### src/rtl/step_decoder.sv
// step_decoder: registered step sequencer with programmable wrap and a
// registered one-hot decode gated by an output enable.
module step_decoder #(
   parameter int WIDTH = 3
) (
   input  logic                  clk,
   input  logic                  rst_n,
   input  logic                  EN,
   input  logic                  CLR,
   input  logic                  LOAD,
   input  logic [WIDTH-1:0]      S_IN,
   input  logic [WIDTH-1:0]      LAST,
   input  logic                  OE,
   output logic [WIDTH-1:0]      STEP,
   output logic [2**WIDTH-1:0]   T,
   output logic                  WRAP
);
   localparam int N = 2**WIDTH;
   localparam logic [N-1:0] ONEHOT_RST = {{(N-1){1'b0}}, 1'b1};
   logic [WIDTH-1:0] step_q, step_d;
   logic [N-1:0]     onehot_q, onehot_d;
   logic             wrap_q, wrap_d;
   logic             at_end;
   always_comb begin
      // Steps above LAST keep counting up to the top code before wrapping
      at_end   = (step_q == LAST) || (&step_q);
      step_d   = CLR ? '0 : LOAD ? S_IN : EN ? (at_end ? '0 : step_q + WIDTH'(1)) : step_q;
      wrap_d   = !CLR && !LOAD && EN && at_end;
      onehot_d = '0;
      onehot_d[step_d] = 1'b1;
   end
   always_ff @(posedge clk or negedge rst_n) begin
      if (!rst_n) begin
         step_q   <= '0;
         onehot_q <= ONEHOT_RST;
         wrap_q   <= 1'b0;
      end else begin
         step_q   <= step_d;
         onehot_q <= onehot_d;
         wrap_q   <= wrap_d;
      end
   end
   assign STEP = step_q;
   assign WRAP = wrap_q;
   assign T    = OE ? onehot_q : '0;
endmodule

### config.mk
export PLATFORM = ihp-sg13g2
export DESIGN_NAME = step_decoder
export DESIGN_NICKNAME = d
export VERILOG_FILES = /design/src/rtl/step_decoder.sv
export SDC_FILE = /design/constraint.sdc
export NUM_CORES = 1
export LEC_CHECK = 0
export BUFFER_PORTS_ARGS = -buffer_cell sg13g2_buf_2
export CAP_MARGIN = 10
export CORE_AREA = 20 20 83 86
export DETAILED_ROUTE_END_ITERATION = 6
export DIE_AREA = 0 0 103 106
export HOLD_SLACK_MARGIN = 0.05
export PLACE_DENSITY = 0.53
export SLEW_MARGIN = 20
export SYNTH_ARGS = -nofsm -noshare
export SYNTH_HDL_FRONTEND = slang
export SYNTH_SLANG_ARGS = --single-unit
### constraint.sdc
create_clock -name clk -period 1.3 [get_ports clk]
set_input_delay 0.065 -clock clk [delete_from_list [all_inputs] [get_ports clk]]
set_output_delay 0.065 -clock clk [all_outputs]
set_load 0.02 [all_outputs]
### ihp-sg13g2_excerpts/config.mk
# From ihp-sg13g2/config.mk (excerpt)
# The design's config.mk overrides what is set with ?=.
export DONT_USE_CELLS += \
sg13g2_lgcp_1 \
sg13g2_sighold \
sg13g2_slgcp_1 \
sg13g2_dfrbp_2
export IO_PLACER_V ?= Metal2
export IO_PLACER_H ?= Metal3
export CORE_MARGIN ?= 17.5
export PLACE_DENSITY ?= 0.65
export MIN_ROUTING_LAYER    ?= Metal2
export MAX_ROUTING_LAYER    ?= Metal5
### ihp-sg13g2_excerpts/tech.lef
# From ihp-sg13g2/lef/sg13g2_tech.lef (excerpt)
LAYER Metal1
  TYPE ROUTING ;
  DIRECTION HORIZONTAL ;
  PITCH 0.42 ;
  WIDTH 0.16 ;
END Metal1
LAYER Metal2
  TYPE ROUTING ;
  DIRECTION VERTICAL ;
  PITCH 0.48 ;
  WIDTH 0.20 ;
END Metal2
LAYER Metal3
  TYPE ROUTING ;
  DIRECTION HORIZONTAL ;
  PITCH 0.42 ;
  WIDTH 0.20 ;
END Metal3
LAYER Metal4
  TYPE ROUTING ;
  DIRECTION VERTICAL ;
  PITCH 0.48 ;
  WIDTH 0.20 ;
END Metal4
LAYER Metal5
  TYPE ROUTING ;
  DIRECTION HORIZONTAL ;
  PITCH 0.42 ;
  WIDTH 0.20 ;
END Metal5
# From ihp-sg13g2/lef/sg13g2_stdcell.lef (excerpt)
SITE CoreSite
  CLASS CORE ;
  SIZE 0.48 BY 3.78 ;
END CoreSite
### ihp-sg13g2_excerpts/setRC.tcl
# From ihp-sg13g2/setRC.tcl (excerpt)
# kohm/um and pF/um, for estimates until the routed wires are extracted.
set_layer_rc -layer Metal2 -resistance 2.53519E-03 -capacitance 1.69121E-04
set_layer_rc -layer Metal3 -resistance 1.54329E-03 -capacitance 1.82832E-04
set_layer_rc -layer Metal4 -resistance 6.31424E-04 -capacitance 1.66454E-04
set_layer_rc -layer Metal5 -resistance 6.84051E-04 -capacitance 8.57431E-05
set_wire_rc -signal -resistance 2.07259E-03 -capacitance 1.73072E-04
set_wire_rc -clock -resistance 2.48603E-03 -capacitance 1.44812E-04
### ihp-sg13g2_excerpts/cells.lib
/* Parts of the Liberty data used for synthesis and timing (excerpt, values as in the source). It
   holds, for a selection of cell families, the type with the most instances after synthesis (run
   1). Some cells of the worst setup path after synthesis (run 1) are included. Some of that path's
   arcs have their delay table, with only the index points near the path's slews and loads. Where
   several tables fit an arc's edges, the slowest sets its delay; tables that set no delay on this
   path are left out. The other tables are samples, cut to their first index points. Other cells,
   attributes and tables are omitted. */
/* ihp-sg13g2/lib/sg13g2_stdcell_typ_1p20V_25C.lib */
library (sg13g2_stdcell_typ_1p20V_25C) {
  delay_model : table_lookup;
  capacitive_load_unit (1,pf);
  leakage_power_unit : "1pW";
  time_unit : "1ns";
  voltage_unit : "1V";
  input_threshold_pct_fall : 50;
  input_threshold_pct_rise : 50;
  nom_temperature : 25;
  nom_voltage : 1.2;
  output_threshold_pct_fall : 50;
  output_threshold_pct_rise : 50;
  slew_lower_threshold_pct_fall : 20;
  slew_lower_threshold_pct_rise : 20;
  slew_upper_threshold_pct_fall : 80;
  slew_upper_threshold_pct_rise : 80;
  operating_conditions (sg13g2_stdcell_typ_1p20V_25C) {
    process : 1;
    temperature : 25;
    voltage : 1.2;
  }
  lu_table_template (TIMING_DELAY_7x7ds1) {
    variable_1 : input_net_transition;
    variable_2 : total_output_net_capacitance;
  }
  power_lut_template (passive_POWER_7x1ds1) {
    variable_1 : input_transition_time;
  }
  cell (sg13g2_a22oi_1) {
    area : 10.8486;
    pin (Y) {
      direction : "output";
      function : "!((A1*A2)+(B1*B2))";
      timing () {
        related_pin : "B1";
        timing_sense : negative_unate;
        timing_type : combinational;
        when : "(A1 * !A2)";
        cell_rise (TIMING_DELAY_7x7ds1) {
          index_1 ("0.0186, 0.0966, 0.174");
          index_2 ("0.001, 0.0234");
          values ( \
            "0.0570122, 0.189285", \
            "0.0875936, 0.225227", \
            "0.108453, 0.259634" \
          );
        }
      }
    }
    pin (A1) {
      direction : "input";
      capacitance : 0.00310361;
    }
    pin (A2) {
      direction : "input";
      capacitance : 0.00309569;
    }
    pin (B1) {
      direction : "input";
      capacitance : 0.00303787;
    }
    pin (B2) {
      direction : "input";
      capacitance : 0.00301539;
    }
  }
  cell (sg13g2_and2_1) {
    area : 9.072;
    cell_leakage_power : 137.61;
    pin (X) {
      direction : "output";
      function : "(A*B)";
    }
    pin (A) {
      direction : "input";
      capacitance : 0.00254256;
    }
    pin (B) {
      direction : "input";
      capacitance : 0.00253612;
    }
  }
  cell (sg13g2_dfrbpq_1) {
    area : 48.9888;
    cell_leakage_power : 510.516;
    pin (Q) {
      direction : "output";
      function : "IQ";
      timing () {
        related_pin : "CLK";
        timing_sense : non_unate;
        timing_type : rising_edge;
        cell_rise (TIMING_DELAY_7x7ds1) {
          index_1 ("0.0186, 0.0966, 0.174");
          index_2 ("0.0234, 0.039, 0.0648, 0.108");
          values ( \
            "0.221556, 0.264872, 0.336742, 0.456284", \
            "0.259702, 0.303134, 0.374646, 0.494267", \
            "0.28525, 0.328671, 0.400172, 0.519756" \
          );
        }
      }
    }
    pin (CLK) {
      direction : "input";
      capacitance : 0.00276968;
      internal_power () {
        rise_power (passive_POWER_7x1ds1) {
          index_1 ("0.0186, 0.0966, 0.174");
          values ( \
            "0.0110468, 0.0106605, 0.0106869" \
          );
        }
      }
    }
    pin (D) {
      direction : "input";
      capacitance : 0.00141962;
    }
    pin (RESET_B) {
      direction : "input";
      capacitance : 0.00508666;
    }
    ff (IQ,IQN) {
      clear : "RESET_B'";
      clocked_on : "CLK";
      next_state : "D";
    }
  }
  cell (sg13g2_nand2b_1) {
    area : 9.072;
    cell_leakage_power : 128.618;
    pin (Y) {
      direction : "output";
      function : "!(!A_N*B)";
    }
    pin (A_N) {
      direction : "input";
      capacitance : 0.00224218;
    }
    pin (B) {
      direction : "input";
      capacitance : 0.00302537;
    }
  }
  cell (sg13g2_nor3_2) {
    area : 16.3296;
    cell_leakage_power : 185.71;
    pin (Y) {
      direction : "output";
      function : "!(A+B+C)";
    }
    pin (A) {
      direction : "input";
      capacitance : 0.00575969;
    }
    pin (B) {
      direction : "input";
      capacitance : 0.0057518;
    }
    pin (C) {
      direction : "input";
      capacitance : 0.00557185;
    }
  }
  cell (sg13g2_or2_2) {
    area : 10.8864;
    pin (X) {
      direction : "output";
      function : "(A+B)";
      timing () {
        related_pin : "B";
        timing_sense : positive_unate;
        timing_type : combinational;
        cell_rise (TIMING_DELAY_7x7ds1) {
          index_1 ("0.0186, 0.0966");
          index_2 ("0.001, 0.0468");
          values ( \
            "0.0626715, 0.1338", \
            "0.102294, 0.174421" \
          );
        }
      }
    }
    pin (A) {
      direction : "input";
      capacitance : 0.00245609;
    }
    pin (B) {
      direction : "input";
      capacitance : 0.00228363;
    }
  }
  cell (sg13g2_xnor2_1) {
    area : 14.5152;
    cell_leakage_power : 194.767;
    pin (Y) {
      direction : "output";
      function : "!(A^B)";
      timing () {
        related_pin : "B";
        timing_sense : positive_unate;
        timing_type : combinational;
        when : "A";
        cell_rise (TIMING_DELAY_7x7ds1) {
          index_1 ("0.0966, 0.174, 0.3294");
          index_2 ("0.001, 0.0234");
          values ( \
            "0.100331, 0.168662", \
            "0.121679, 0.190904", \
            "0.151833, 0.223555" \
          );
        }
      }
    }
    pin (A) {
      direction : "input";
      capacitance : 0.00562179;
    }
    pin (B) {
      direction : "input";
      capacitance : 0.00508831;
    }
  }
}
Cells and area after synthesis (run 1), for the excerpt's cell types
instances and area
  cell                           count  total area (µm²)
  dfrbpq_1                       12     587.9
  and2_1                         7      63.5
  xnor2_1                        6      87.1
  nor3_2                         3      49.0
  nand2b_1                       3      27.2
  or2_2                          2      21.8
  a22oi_1                        1      10.8
  types not in the excerpt (14)  21     203.2
  total                          55     1,050.5

Worst setup path after synthesis (run 1), arc by arc
No wires, ideal clock.

start of the path
  path type = flip-flop to flip-flop
  clock arrival at the launching flip-flop = 0.0000 ns

arc by arc
  cell      arc     transitions  slew at the input (ns)  fanout  load capacitance (pF)  cell delay (ns)  output arrival (ns)
  dfrbpq_1  CLK->Q  rise->rise   0.0000                  6       0.0400                 0.2584           0.2584
  xnor2_1   B->Y    rise->rise   0.1694                  1       0.0031                 0.1269           0.3853
  nand4_1   B->Y    rise->fall   0.0812                  4       0.0118                 0.1806           0.5659
  a22oi_1   B1->Y   fall->rise   0.1674                  1       0.0023                 0.1156           0.6815
  or2_2     B->X    rise->rise   0.0839                  5       0.0255                 0.1344           0.8159
  inv_4     A->Y    rise->fall   0.0653                  5       0.0182                 0.0393           0.8552
  nor3_2    A->Y    fall->rise   0.0278                  1       0.0014                 0.0746           0.9298

at the end point
  data arrival time = 0.9298 ns
  data required time = 1.1734 ns
  path slack = 0.2436 ns

==> results of run 1 <==
-- layer usage --
metal | vias up | global-route usage (%) | share of wire, % | wire length [microns]
Metal1 | 247 | - | - | -
Metal5 | - | 0 | 0 | 0
Metal2 | 207 | 7.22 | 54 | 1040
Metal4 | 0 | 0 | 0 | 0
Metal3 | 0 | 4.15 | 46 | 888
-- cell type report --
class | instances | area [sq um] | area share (%)
Inverter | 3 | 23.6 | 1.82
Sequential cell | 12 | 588 | 45.4
Timing Repair Buffer | 24 | 216 | 16.7
Multi-Input combinational cell | 40 | 439 | 33.9
Clock buffer | 3 | 27.2 | 2.10
-- kinds of logic after synthesis --
| logic type | share of synthesized area (%) |
|---|---|
| flip-flops | 56.0 |
| XOR/XNOR | 8.29 |
| AO/OA/AOI/OAI | 4.14 |
| AND/OR/NAND/NOR | 29.4 |
| buffers and inverters | 2.25 |
-- sequential cells by signal, indices dropped and copies added (netlist names) --
register	flops
STEP	3
WRAP	1
onehot_q	8
-- through the flow --
step / hold slack [ps] / cells / power [mW]
6_report: 97.4 / 82 / 0.730
5_1_grt: 87.4 / 82 / 0.757
4_1_cts: 92.3 / 82 / 0.736
3_5_place_dp: 277 / 79 / 0.624
3_3_place_gp: 273 / 79 / 0.624
2_1_floorplan: 162 / 55 / 0.585
-- critical path, stage by stage, from the launching register on --
cell             delay, ps
sg13g2_dfrbpq_1        260
sg13g2_xnor2_1         120
sg13g2_nand4_1         220
sg13g2_a22oi_1         140
sg13g2_or2_2           150
sg13g2_inv_4            50
sg13g2_nor3_2           80
-- final timing paths --
kind / slack (ps) / cells after the start / endpoint
setup / recovery: 160 / 6 / onehot_q[4]
hold / removal: 100 / 1 / onehot_q[2]
setup reg to reg: 160 / 6 / onehot_q[4]
hold reg to reg: 380 / 2 / WRAP
max in group asynchronous: 920 / 2 / STEP[0]
min in group clk: 100 / 3 / WRAP
-- power by group through the flow --
stage	combinational, mW	sequential, mW	clock [mW]
6_report	0.0872	0.527	0.115
5_1_grt	0.0962	0.528	0.133
4_1_cts	0.0884	0.527	0.121
3_5_place_dp	0.0881	0.536	0
3_3_place_gp	0.0883	0.536	0
2_1_floorplan	0.0459	0.539	0
-- placed cells by master, fill, tap and decap left out --
cell             count
sg13g2_xnor2_1       6
sg13g2_or2_1         1
sg13g2_nand2b_1      3
sg13g2_inv_1         1
sg13g2_dfrbpq_1     12
sg13g2_nand2_1       3
sg13g2_a21o_2        1
sg13g2_buf_1         1
sg13g2_a22oi_1       1
sg13g2_and3_1        3
sg13g2_nor3_2        3
sg13g2_nand3_1       2
sg13g2_nand3b_1      1
sg13g2_nor2b_1       1
sg13g2_and2_1        7
sg13g2_nor3_1        1
sg13g2_inv_4         1
sg13g2_nand4_1       2
sg13g2_buf_2        26
sg13g2_a21oi_1       2
sg13g2_or2_2         2
sg13g2_inv_2         1
sg13g2_nor2_1        1
==> run_summary.xml, run 1 <==
<?xml version="1.0" encoding="UTF-8"?>
<metrics>
  <group name="clock_network">
    <metric name="clock-root-buffer" unit="">sg13g2_buf_2</metric>
    <metric name="clk_pin_slew" unit="ps">60</metric>
    <metric name="cts_hold_buffers" unit="">0</metric>
    <metric name="post-cts-setup-buffer-count" unit="">0</metric>
    <metric name="clk-insertion-delay-late" unit="ps">170</metric>
    <metric name="tritoncts_sink_count" unit="">12</metric>
    <metric name="clock_tree_from_tritoncts" unit="">done</metric>
    <metric name="clock_path_buffers" unit="">2</metric>
    <metric name="h-tree-depth" unit="">1</metric>
    <metric name="cts_repair_resize_count" unit="">0</metric>
    <metric name="tritoncts.num_buffers" unit="">3</metric>
  </group>
  <group name="grt">
    <metric name="grt_start_max_net_pins" unit="">9</metric>
    <metric name="grt_pass1_vias" unit="">517</metric>
    <metric name="antenna_found_initial" unit="">0</metric>
    <metric name="grt_use_total" unit="%">2.73</metric>
    <metric name="globalRouteOverflowTotal" unit="">0</metric>
    <metric name="grt_first_pass_wirelength" unit="microns">3110</metric>
  </group>
  <group name="power_and_ir_drop">
    <metric name="combinational_group_share_of_total_power" unit="%">12.0</metric>
    <metric name="power_leakage" unit="nW">160</metric>
    <metric name="swShare" unit="%">17.0</metric>
    <metric name="power_density" unit="nW/um^2">564</metric>
    <metric name="power.internal" unit="mW">0.605</metric>
    <metric name="clock_network_power_share" unit="%">15.8</metric>
    <metric name="sequentialPowerShare" unit="%">72.3</metric>
    <metric name="max-vdd-ir-drop" unit="mV">0.804</metric>
    <metric name="power.net_switching" unit="mW">0.124</metric>
  </group>
  <group name="worst_setup_path">
    <metric name="crit_type" unit="">reg -&gt; reg</metric>
    <metric name="rr_startpoint" unit="">STEP[0]</metric>
    <metric name="source_of_the_critical_timing_path" unit="">STEP[0]</metric>
    <metric name="critPathCaptureType" unit="">flop</metric>
    <metric name="critical_path_arrival" unit="ps">1190</metric>
    <metric name="cp_required" unit="ps">1340</metric>
    <metric name="start_kind" unit="">flop</metric>
    <metric name="cp_max_fo" unit="">6</metric>
  </group>
  <group name="floorplan">
    <metric name="placement_rows" unit="">16</metric>
    <metric name="tapCellCount" unit="">0</metric>
    <metric name="floorplan.die_area" unit="sq um">10900</metric>
    <metric name="floorplan.io_pins" unit="">24</metric>
    <metric name="die_width" unit="microns">103</metric>
    <metric name="core_ar" unit="sq um">3770</metric>
    <metric name="die_height" unit="microns">106</metric>
    <metric name="starting_density_of_the_core" unit="%">27.8</metric>
  </group>
  <group name="timing">
    <metric name="unrepaired_setup_endpoints_after_global_routing" unit="">no</metric>
    <metric name="achievable-frequency" unit="GHz">0.874</metric>
    <metric name="fanout_violations" unit="">0</metric>
    <metric name="final-max-slew-violation-count" unit="">0</metric>
    <metric name="setup_viol_count_final" unit="">0</metric>
    <metric name="timing.setup.tns" unit="ps">0</metric>
    <metric name="layout_min_cycle_time" unit="ps">1140</metric>
    <metric name="final.setup_skew" unit="ps">2.53</metric>
    <metric name="timing.slew.headroom" unit="%">91.6</metric>
    <metric name="worst_slack" unit="ps">155</metric>
    <metric name="timing.final.crit_share" unit="%">88.0</metric>
    <metric name="max_slew.worst_pin.slew" unit="ps">210</metric>
    <metric name="endpoints_failing_hold" unit="">0</metric>
  </group>
  <group name="routing">
    <metric name="route.final.wire_length" unit="microns">1930</metric>
    <metric name="dr.pass1.iters" unit="">4</metric>
    <metric name="via_count" unit="">454</metric>
    <metric name="drt_iter0_markers" unit="">9</metric>
    <metric name="postRouteAntennaNets" unit="">0</metric>
    <metric name="routed_wire_length_per_instance" unit="microns">23.5</metric>
    <metric name="route.detailed.vias_per_inst" unit="">5.54</metric>
    <metric name="post-route-drc-count" unit="">0</metric>
  </group>
  <group name="final_layout">
    <metric name="syn2layout_area_growth" unit="%">23.1</metric>
    <metric name="stdcell_area" unit="sq um">1290</metric>
    <metric name="nets" unit="">96</metric>
    <metric name="layout-drive-gt1-share" unit="%">41.5</metric>
    <metric name="core_util_final" unit="%">34.3</metric>
    <metric name="antenna_cells" unit="">0</metric>
    <metric name="fill_cells" unit="">250</metric>
  </group>
  <group name="yosys">
    <metric name="post_synth_instance_area" unit="sq um">1050</metric>
    <metric name="synthesis_warning_total" unit="">1</metric>
    <metric name="synth_nets" unit="">67</metric>
    <metric name="ys_seq_elements" unit="">12</metric>
    <metric name="post-synth-top-count-cell" unit="">sg13g2_dfrbpq_1</metric>
    <metric name="syn_avg_cell_area" unit="sq um">19.1</metric>
    <metric name="share_of_the_synthesized_area_in_the_top_cell_type" unit="%">56.0</metric>
    <metric name="synthCells" unit="">55</metric>
    <metric name="cell_taking_the_most_area_after_synthesis" unit="">sg13g2_dfrbpq_1</metric>
    <metric name="post_synth_most_frequent_cells" unit="">12 x sg13g2_dfrbpq_1, 7 x sg13g2_and2_1, 6 x sg13g2_xnor2_1</metric>
    <metric name="synth.area.top_cells" unit="">sg13g2_dfrbpq_1 56%, sg13g2_xnor2_1 8.3%, sg13g2_and2_1 6.0%, sg13g2_nor3_2 4.7%, sg13g2_and3_1 3.6%</metric>
    <metric name="ys_dominant_reg_cell" unit="">sg13g2_dfrbpq_1</metric>
    <metric name="synth-seq-area-share" unit="%">56.0</metric>
    <metric name="synth.distinct_cells" unit="">21</metric>
  </group>
  <group name="placed_design">
    <metric name="place_congestion" unit="">0.500</metric>
    <metric name="dpl-instance-area" unit="sq um">1270</metric>
    <metric name="dp_worst_setup_slack" unit="ps">182</metric>
    <metric name="port_buffers" unit="">23</metric>
  </group>
  <group name="min_path">
    <metric name="worst_hold_path_type" unit="">in -&gt; async</metric>
  </group>
  <group name="flow_run">
    <metric name="maxCapViolations" unit="">0</metric>
  </group>
  <group name="run_status">
    <metric name="status" unit="">complete, no violations</metric>
  </group>
</metrics>
(Power assumes the default switching activity.)
==> inputs of run 2 (changes only) <==
--- a/config.mk
+++ b/config.mk
@@ -5,13 +5,14 @@
 export SDC_FILE = /design/constraint.sdc
 export NUM_CORES = 1
 export LEC_CHECK = 0
+export ABC_AREA = 1
 export BUFFER_PORTS_ARGS = -buffer_cell sg13g2_buf_2
 export CAP_MARGIN = 10
 export CORE_AREA = 20 20 83 86
 export DETAILED_ROUTE_END_ITERATION = 6
 export DIE_AREA = 0 0 103 106
 export HOLD_SLACK_MARGIN = 0.05
-export PLACE_DENSITY = 0.53
+export PLACE_DENSITY = 0.58
 export SLEW_MARGIN = 20
 export SYNTH_ARGS = -nofsm -noshare
 export SYNTH_HDL_FRONTEND = slang
==> run 2 against run 1 <==
Maximum frequency increased by 15%. Via count is 22% higher. Synthesized cell count is 60% higher. Sequential power about the same. Final area grew 13%. First-iteration DRC count rose to 4.3 times the previous value. Register-to-register slack improved by 150 ps. Worst setup slack gained 150 ps. Clock skew down 2.1 ps. Die area stayed put. Critical path type unchanged. Largest power group unchanged. Highest routed layer is now Metal4.
==> run_summary.xml, run 2 <==
<?xml version="1.0" encoding="UTF-8"?>
<metrics>
  <group name="run_status">
    <metric name="status" unit="">complete, no violations</metric>
  </group>
  <group name="timing">
    <metric name="timing.setup.tns" unit="ps">0</metric>
    <metric name="timing.final.crit_share" unit="%">76.6</metric>
    <metric name="layout_min_cycle_time" unit="ps">995</metric>
    <metric name="hold-worst-slack" unit="ps">57.6</metric>
    <metric name="final.setup_skew" unit="ps">0.428</metric>
    <metric name="final-max-slew-violation-count" unit="">0</metric>
    <metric name="setup_viol_count_final" unit="">0</metric>
    <metric name="endpoints_failing_hold" unit="">0</metric>
    <metric name="unrepaired_setup_endpoints_after_global_routing" unit="">no</metric>
    <metric name="worst_slack" unit="ps">305</metric>
    <metric name="max_slew.worst_pin.slew" unit="ps">205</metric>
    <metric name="fanout_violations" unit="">0</metric>
    <metric name="timing.slew.headroom" unit="%">91.8</metric>
    <metric name="achievable-frequency" unit="GHz">1.00</metric>
  </group>
  <group name="clock_network">
    <metric name="post-cts-setup-buffer-count" unit="">0</metric>
    <metric name="h-tree-depth" unit="">1</metric>
    <metric name="clk_pin_slew" unit="ps">60</metric>
    <metric name="cts_repair_resize_count" unit="">0</metric>
    <metric name="tritoncts_sink_count" unit="">12</metric>
    <metric name="tritoncts.num_buffers" unit="">3</metric>
    <metric name="cts_hold_buffers" unit="">0</metric>
    <metric name="clock-root-buffer" unit="">sg13g2_buf_2</metric>
    <metric name="clock_path_buffers" unit="">2</metric>
    <metric name="clk-insertion-delay-late" unit="ps">160</metric>
    <metric name="clock_tree_from_tritoncts" unit="">done</metric>
  </group>
  <group name="final_layout">
    <metric name="syn2layout_area_growth" unit="%">20.0</metric>
    <metric name="largest-register" unit="">onehot_q</metric>
    <metric name="area_of_combinational_cells_with_multiple_inputs" unit="sq um">521</metric>
    <metric name="layout_common_cells" unit="">26 x sg13g2_buf_2, 20 x sg13g2_nand2_1, 15 x sg13g2_inv_1</metric>
    <metric name="stdcell_area" unit="sq um">1460</metric>
    <metric name="leading_cell_type_in_the_layout_fill_and_taps_excluded" unit="">sg13g2_buf_2</metric>
    <metric name="antenna_cells" unit="">0</metric>
    <metric name="nets" unit="">129</metric>
    <metric name="area.sequential" unit="sq um">588</metric>
    <metric name="largest_register_ffs" unit="">8</metric>
    <metric name="fill_cells" unit="">255</metric>
    <metric name="layout-drive-gt1-share" unit="%">33.9</metric>
  </group>
  <group name="worst_setup_path">
    <metric name="register_to_register_setup_slack" unit="ps">300</metric>
    <metric name="reg2reg_depth" unit="">8</metric>
    <metric name="cp_max_fo" unit="">5</metric>
    <metric name="timing.rr.end" unit="">onehot_q[1]</metric>
    <metric name="timing.critical_path.cells" unit="">nand3_1, inv_1, nand2_2, nand3_1, nand2_2, nand2_1, nand2_1, nor2b_1</metric>
    <metric name="rr_startpoint" unit="">STEP[0]</metric>
    <metric name="path_delay_family" unit="">simple AND/OR/NAND/NOR gates</metric>
    <metric name="critPathCaptureType" unit="">flop</metric>
    <metric name="source_of_the_critical_timing_path" unit="">STEP[0]</metric>
    <metric name="critical-path-slowest-cell" unit="">sg13g2_dfrbpq_1</metric>
    <metric name="crit_buf_inv" unit="">1</metric>
    <metric name="crit_type" unit="">reg -&gt; reg</metric>
    <metric name="start_kind" unit="">flop</metric>
    <metric name="critical_path_arrival" unit="ps">1030</metric>
    <metric name="cp_required" unit="ps">1340</metric>
    <metric name="timing.critical_path.slowest_cell_delay" unit="ps">250</metric>
  </group>
  <group name="yosys">
    <metric name="post-synth-top-count-cell" unit="">sg13g2_nand2_1</metric>
    <metric name="synth-seq-area-share" unit="%">48.4</metric>
    <metric name="synth.area.top_cells" unit="">sg13g2_dfrbpq_1 48%, sg13g2_nand2_1 12%, sg13g2_inv_1 6.7%, sg13g2_nand3_1 4.5%, sg13g2_nor2_1 4.2%</metric>
    <metric name="synth_nets" unit="">100</metric>
    <metric name="post_synth_most_frequent_cells" unit="">20 x sg13g2_nand2_1, 15 x sg13g2_inv_1, 12 x sg13g2_dfrbpq_1, 7 x sg13g2_nor2_1, 6 x sg13g2_nand3_1</metric>
    <metric name="ys_seq_elements" unit="">12</metric>
    <metric name="synthCells" unit="">88</metric>
    <metric name="syn_avg_cell_area" unit="sq um">13.8</metric>
    <metric name="synthesis_warning_total" unit="">1</metric>
    <metric name="cell_taking_the_most_area_after_synthesis" unit="">sg13g2_dfrbpq_1</metric>
    <metric name="share_of_the_synthesized_area_in_the_top_cell_type" unit="%">48.4</metric>
    <metric name="synth.distinct_cells" unit="">19</metric>
    <metric name="post_synth_instance_area" unit="sq um">1220</metric>
    <metric name="ys_dominant_reg_cell" unit="">sg13g2_dfrbpq_1</metric>
  </group>
  <group name="grt">
    <metric name="grt_start_max_net_pins" unit="">9</metric>
    <metric name="grt_pass1_vias" unit="">600</metric>
    <metric name="grt_first_pass_wirelength" unit="microns">3520</metric>
    <metric name="grt_use_total" unit="%">2.90</metric>
    <metric name="globalRouteOverflowTotal" unit="">0</metric>
    <metric name="antenna_found_initial" unit="">0</metric>
  </group>
  <group name="routing">
    <metric name="route.final.wire_length" unit="microns">2140</metric>
    <metric name="detail_route.wirelength.metal2" unit="microns">1320</metric>
    <metric name="postRouteAntennaNets" unit="">0</metric>
    <metric name="drt_iter0_markers" unit="">39</metric>
    <metric name="route.detailed.vias_per_inst" unit="">4.83</metric>
    <metric name="detailroute.wirelength.metal3" unit="microns">822</metric>
    <metric name="wl_metal4" unit="microns">6</metric>
    <metric name="dr.pass1.iters" unit="">4</metric>
    <metric name="post-route-drc-count" unit="">0</metric>
    <metric name="via_count" unit="">556</metric>
    <metric name="routed_wire_length_per_instance" unit="microns">18.6</metric>
  </group>
  <group name="placed_design">
    <metric name="dp_worst_setup_slack" unit="ps">319</metric>
    <metric name="place_congestion" unit="">0.518</metric>
    <metric name="dpl-instance-area" unit="sq um">1430</metric>
    <metric name="port_buffers" unit="">23</metric>
    <metric name="dp.final_hpwl" unit="microns">1870</metric>
  </group>
  <group name="floorplan">
    <metric name="floorplan.die_area" unit="sq um">10900</metric>
    <metric name="core_ar" unit="sq um">3770</metric>
    <metric name="die_width" unit="microns">103</metric>
    <metric name="placement_rows" unit="">16</metric>
    <metric name="tapCellCount" unit="">0</metric>
    <metric name="floorplan.io_pins" unit="">24</metric>
    <metric name="die_height" unit="microns">106</metric>
    <metric name="starting_density_of_the_core" unit="%">32.2</metric>
  </group>
  <group name="min_path">
    <metric name="hold-path-cell-count" unit="">2</metric>
    <metric name="hold_path_end" unit="">STEP[1]</metric>
    <metric name="min_from" unit="">CLR</metric>
    <metric name="worst_hold_path_type" unit="">in -&gt; reg</metric>
  </group>
  <group name="power_and_ir_drop">
    <metric name="power_density" unit="nW/um^2">502</metric>
    <metric name="max-vdd-ir-drop" unit="mV">2.24</metric>
    <metric name="power_leakage" unit="nW">149</metric>
  </group>
  <group name="flow_run">
    <metric name="maxCapViolations" unit="">0</metric>
  </group>
</metrics>
## run 2: how the worst max path moves through the flow
stage,end,slack (ps),cells after the start
CTS,onehot_q[1],300,10
floorplan,onehot_q[1],370,8
finish,onehot_q[1],300,8
global route,onehot_q[1],170,10
detailed placement,onehot_q[1],320,10
global placement,onehot_q[1],300,8
## run 2: power by group
group / total [mW] / internal [mW] / switching (mW)
logic: 0.0978 / 0.0427 / 0.0551
registers: 0.526 / 0.519 / 0.00758
clock network: 0.109 / 0.0459 / 0.0625
## run 2: final cells by class
class	instances	area share, %
inverters	18	7.34
clock buffers	3	1.87
multi-input cells	58	35.7
flip-flops and latches	12	40.3
repair buffers	24	14.8
## run 2: through the flow
step | utilization, % | power, mW | instances
2_1_floorplan | - | 0.593 | 88
3_3_place_gp | 37.9 | 0.634 | 112
3_5_place_dp | 37.9 | 0.634 | 112
4_1_cts | 38.7 | 0.740 | 115
5_1_grt | 38.7 | 0.763 | 115
6_report | 38.7 | 0.733 | 115
## run 2: routing by layer
metal / vias up / part of all wire [%] / global-route usage (%)
Metal5: - / 0 / 0
Metal4: 0 / 0.28 / 0
Metal3: 3 / 38 / 3.98
Metal2: 228 / 61 / 8.28
Metal1: 325 / - / -
## run 2: cell families (layout without fill, tap and decap cells)
family / Yosys count / after routing / share of synthesized area [%]
compound gates: 4 / 4 / 2.99
simple gates: 51 / 51 / 36.3
xor+xnor: 3 / 3 / 3.58
flops: 12 / 12 / 48.4
buf+inv: 18 / 45 / 8.81
==> inputs of run 3 (changes only) <==
--- a/config.mk
+++ b/config.mk
@@ -12,7 +12,7 @@
 export DETAILED_ROUTE_END_ITERATION = 6
 export DIE_AREA = 0 0 103 106
 export HOLD_SLACK_MARGIN = 0.05
-export PLACE_DENSITY = 0.58
+export PLACE_DENSITY = 0.6
 export SLEW_MARGIN = 20
 export SYNTH_ARGS = -nofsm -noshare
 export SYNTH_HDL_FRONTEND = slang
==> constraint.sdc (replaced) <==
create_clock -name clk -period 0.9 [get_ports clk]
set_input_delay 0.045 -clock clk [delete_from_list [all_inputs] [get_ports clk]]
set_output_delay 0.045 -clock clk [all_outputs]
set_load 0.02 [all_outputs]
==> run 3 against run 2 <==
The flow now finishes with violations (negative setup slack). Flip-flop and latch count unchanged. Routed wire length increased by 9.6%. Via count is 10% higher. Utilization rose by 4.4 points. Sequential power rose by 45%. Critical path depth unchanged. Non-clock buffer count rose by 14. Worst hold slack improved by 27 ps. Total power up 51%. Sequential share of layout area shrank 3.8 points. Worst setup slack got worse by 360 ps. Critical path type unchanged. Critical endpoint is now onehot_q[5].
==> run_summary.xml, run 3 (synthesized netlist as in run 2, its figures left out) <==
<?xml version="1.0" encoding="UTF-8"?>
<metrics>
  <group name="final_layout">
    <metric name="fill_cells" unit="">258</metric>
    <metric name="syn2layout_area_growth" unit="%">33.6</metric>
    <metric name="nets" unit="">143</metric>
    <metric name="core_util_final" unit="%">43.0</metric>
    <metric name="largest-register" unit="">onehot_q</metric>
    <metric name="stdcell_area" unit="sq um">1620</metric>
    <metric name="layout-drive-gt1-share" unit="%">43.1</metric>
    <metric name="layout_common_cells" unit="">27 x sg13g2_buf_2, 16 x sg13g2_nand2_1, 15 x sg13g2_buf_1</metric>
    <metric name="antenna_cells" unit="">0</metric>
    <metric name="largest_register_ffs" unit="">8</metric>
    <metric name="leading_cell_type_in_the_layout_fill_and_taps_excluded" unit="">sg13g2_buf_2</metric>
    <metric name="stdcell_count" unit="">130</metric>
  </group>
  <group name="floorplan">
    <metric name="core_ar" unit="sq um">3770</metric>
    <metric name="die_height" unit="microns">106</metric>
    <metric name="placement_rows" unit="">16</metric>
    <metric name="floorplan.die_area" unit="sq um">10900</metric>
    <metric name="floorplan.io_pins" unit="">24</metric>
    <metric name="die_width" unit="microns">103</metric>
    <metric name="starting_density_of_the_core" unit="%">32.2</metric>
    <metric name="tapCellCount" unit="">0</metric>
  </group>
  <group name="placed_design">
    <metric name="dpl-instance-area" unit="sq um">1470</metric>
    <metric name="port_buffers" unit="">23</metric>
    <metric name="place_congestion" unit="">0.508</metric>
    <metric name="dp.final_hpwl" unit="microns">1870</metric>
    <metric name="place_inst" unit="">116</metric>
  </group>
  <group name="timing">
    <metric name="final-max-slew-violation-count" unit="">0</metric>
    <metric name="unrepaired_setup_endpoints_after_global_routing" unit="">yes</metric>
    <metric name="max_slew.worst_pin.slew" unit="ps">135</metric>
    <metric name="setup_viol_count_final" unit="">8</metric>
    <metric name="worst_slack" unit="ps">-52.8</metric>
    <metric name="achievable-frequency" unit="GHz">1.05</metric>
    <metric name="hold-worst-slack" unit="ps">84.4</metric>
    <metric name="final.setup_skew" unit="ps">6.19</metric>
    <metric name="fanout_violations" unit="">0</metric>
    <metric name="endpoints_failing_hold" unit="">0</metric>
    <metric name="timing.final.crit_share" unit="%">106</metric>
    <metric name="layout_min_cycle_time" unit="ps">953</metric>
    <metric name="timing.slew.headroom" unit="%">94.6</metric>
  </group>
  <group name="clock_network">
    <metric name="h-tree-depth" unit="">1</metric>
    <metric name="tritoncts_sink_count" unit="">12</metric>
    <metric name="clk_pin_slew" unit="ps">70</metric>
    <metric name="clk-insertion-delay-late" unit="ps">160</metric>
    <metric name="cts_hold_buffers" unit="">0</metric>
    <metric name="clock-root-buffer" unit="">sg13g2_buf_2</metric>
    <metric name="clock_path_buffers" unit="">2</metric>
    <metric name="clock_tree_from_tritoncts" unit="">done</metric>
    <metric name="tritoncts.num_buffers" unit="">3</metric>
  </group>
  <group name="grt">
    <metric name="antenna_found_initial" unit="">0</metric>
    <metric name="grt_use_total" unit="%">3.12</metric>
    <metric name="grt_pass1_vias" unit="">653</metric>
    <metric name="grt_first_pass_wirelength" unit="microns">3840</metric>
    <metric name="globalRouteOverflowTotal" unit="">0</metric>
    <metric name="grt_start_max_net_pins" unit="">9</metric>
  </group>
  <group name="routing">
    <metric name="drt_iter0_markers" unit="">25</metric>
    <metric name="maxUsedRoutingLayer" unit="">Metal4</metric>
    <metric name="wl_metal4" unit="microns">1</metric>
    <metric name="detail_route.wirelength.metal2" unit="microns">1510</metric>
    <metric name="route.detailed.vias_per_inst" unit="">4.71</metric>
    <metric name="via_count" unit="">612</metric>
    <metric name="routed_wire_length_per_instance" unit="microns">18.1</metric>
    <metric name="post-route-drc-count" unit="">0</metric>
    <metric name="postRouteAntennaNets" unit="">0</metric>
    <metric name="detailroute.wirelength.metal3" unit="microns">841</metric>
    <metric name="route.final.wire_length" unit="microns">2350</metric>
    <metric name="dr.pass1.iters" unit="">3</metric>
  </group>
  <group name="worst_setup_path">
    <metric name="timing.critical_path.cells" unit="">inv_1, nand2_1, nand3_1, nor2_2, nor2b_2, nor2_2, nand3_1, nor2_1</metric>
    <metric name="timing.critical_path.slowest_cell_delay" unit="ps">220</metric>
    <metric name="crit_buf_inv" unit="">1</metric>
    <metric name="path_delay_family" unit="">simple AND/OR/NAND/NOR gates</metric>
    <metric name="rr_startpoint" unit="">STEP[1]</metric>
    <metric name="start_kind" unit="">flop</metric>
    <metric name="register_to_register_setup_slack" unit="ps">-50</metric>
    <metric name="cp_required" unit="ps">930</metric>
    <metric name="crit_type" unit="">reg -&gt; reg</metric>
    <metric name="cp_max_fo" unit="">5</metric>
    <metric name="critical-path-slowest-cell" unit="">sg13g2_dfrbpq_2</metric>
    <metric name="critical_path_arrival" unit="ps">990</metric>
    <metric name="timing.rr.end" unit="">onehot_q[5]</metric>
    <metric name="critPathCaptureType" unit="">flop</metric>
    <metric name="reg2reg_depth" unit="">8</metric>
  </group>
  <group name="flow_run">
    <metric name="maxCapViolations" unit="">0</metric>
  </group>
  <group name="power_and_ir_drop">
    <metric name="power_density" unit="nW/um^2">681</metric>
    <metric name="power_leakage" unit="nW">139</metric>
    <metric name="max-vdd-ir-drop" unit="mV">4.47</metric>
  </group>
  <group name="min_path">
    <metric name="worst_hold_path_type" unit="">in -&gt; async</metric>
  </group>
  <group name="run_status">
    <metric name="status" unit="">complete, but fails checks</metric>
    <metric name="failing_checks" unit="">negative setup slack</metric>
  </group>
</metrics>
run 3: cell types whose count changed in the layout (fill, tap and decap cells not counted), moves of 2 or more:
| cell | delta |
|---|---|
| sg13g2_dfrbpq_2 | +3 |
| sg13g2_inv_2 | +2 |
| sg13g2_nor2_2 | +5 |
| sg13g2_nand2_2 | +4 |
| sg13g2_inv_1 | -2 |
| sg13g2_buf_1 | +14 |
| sg13g2_nand2_1 | -4 |
| sg13g2_dfrbpq_1 | -3 |
| sg13g2_nor2_1 | -5 |
run 3: per-stage QoR:
| step | setup WS [ps] | total power, mW | setup TNS [ps] |
|---|---|---|---|
| after CTS | -37.6 | 1.10 | -255 |
| after detailed placement | -47.7 | 0.923 | -271 |
| final | -52.8 | 1.11 | -262 |
| after global routing | -134 | 1.15 | -1070 |
| after global placement | -38.7 | 0.922 | -182 |
| after floorplan | 0.246 | 0.858 | 0 |
run 3: layer usage:
metal / GRT usage, % / vias up
Metal3: 4.05 / 2
Metal1: - / 355
Metal4: 0 / 0
Metal5: 0 / -
Metal2: 9.24 / 255
run 3: final cells by class:
| type | instances | area, sq um | share of cell area, % |
|---|---|---|---|
| inverter | 18 | 111 | 6.82 |
| clock buffer | 4 | 34.5 | 2.12 |
| sequential | 12 | 593 | 36.5 |
| multi-input combinational | 58 | 566 | 34.9 |
| timing repair buffer | 38 | 319 | 19.7 |
run 3: worst max-delay path by stage:
stage	to	slack (ps)	from	depth (start not counted)
final	onehot_q[5]	-50	STEP[1]	8
after detailed placement	onehot_q[3]	-50	STEP[0]	9
after CTS	onehot_q[6]	-40	STEP[0]	7
after floorplan	onehot_q[1]	0.2	STEP[1]	8
after global routing	onehot_q[5]	-130	STEP[0]	6
after global placement	onehot_q[1]	-40	STEP[0]	8
run 3: what timing repair did:
item                                    CTS  global route
setup buffers                             7             4
endpoints found under the setup margin    9            12
gates resized for setup                   8             6
pin swaps                                 5             6
run 3: report_power, final:
group,switching (mW),internal (mW)
sequential,0.0105,0.752
combinational,0.0944,0.0746
clock,0.0957,0.0788
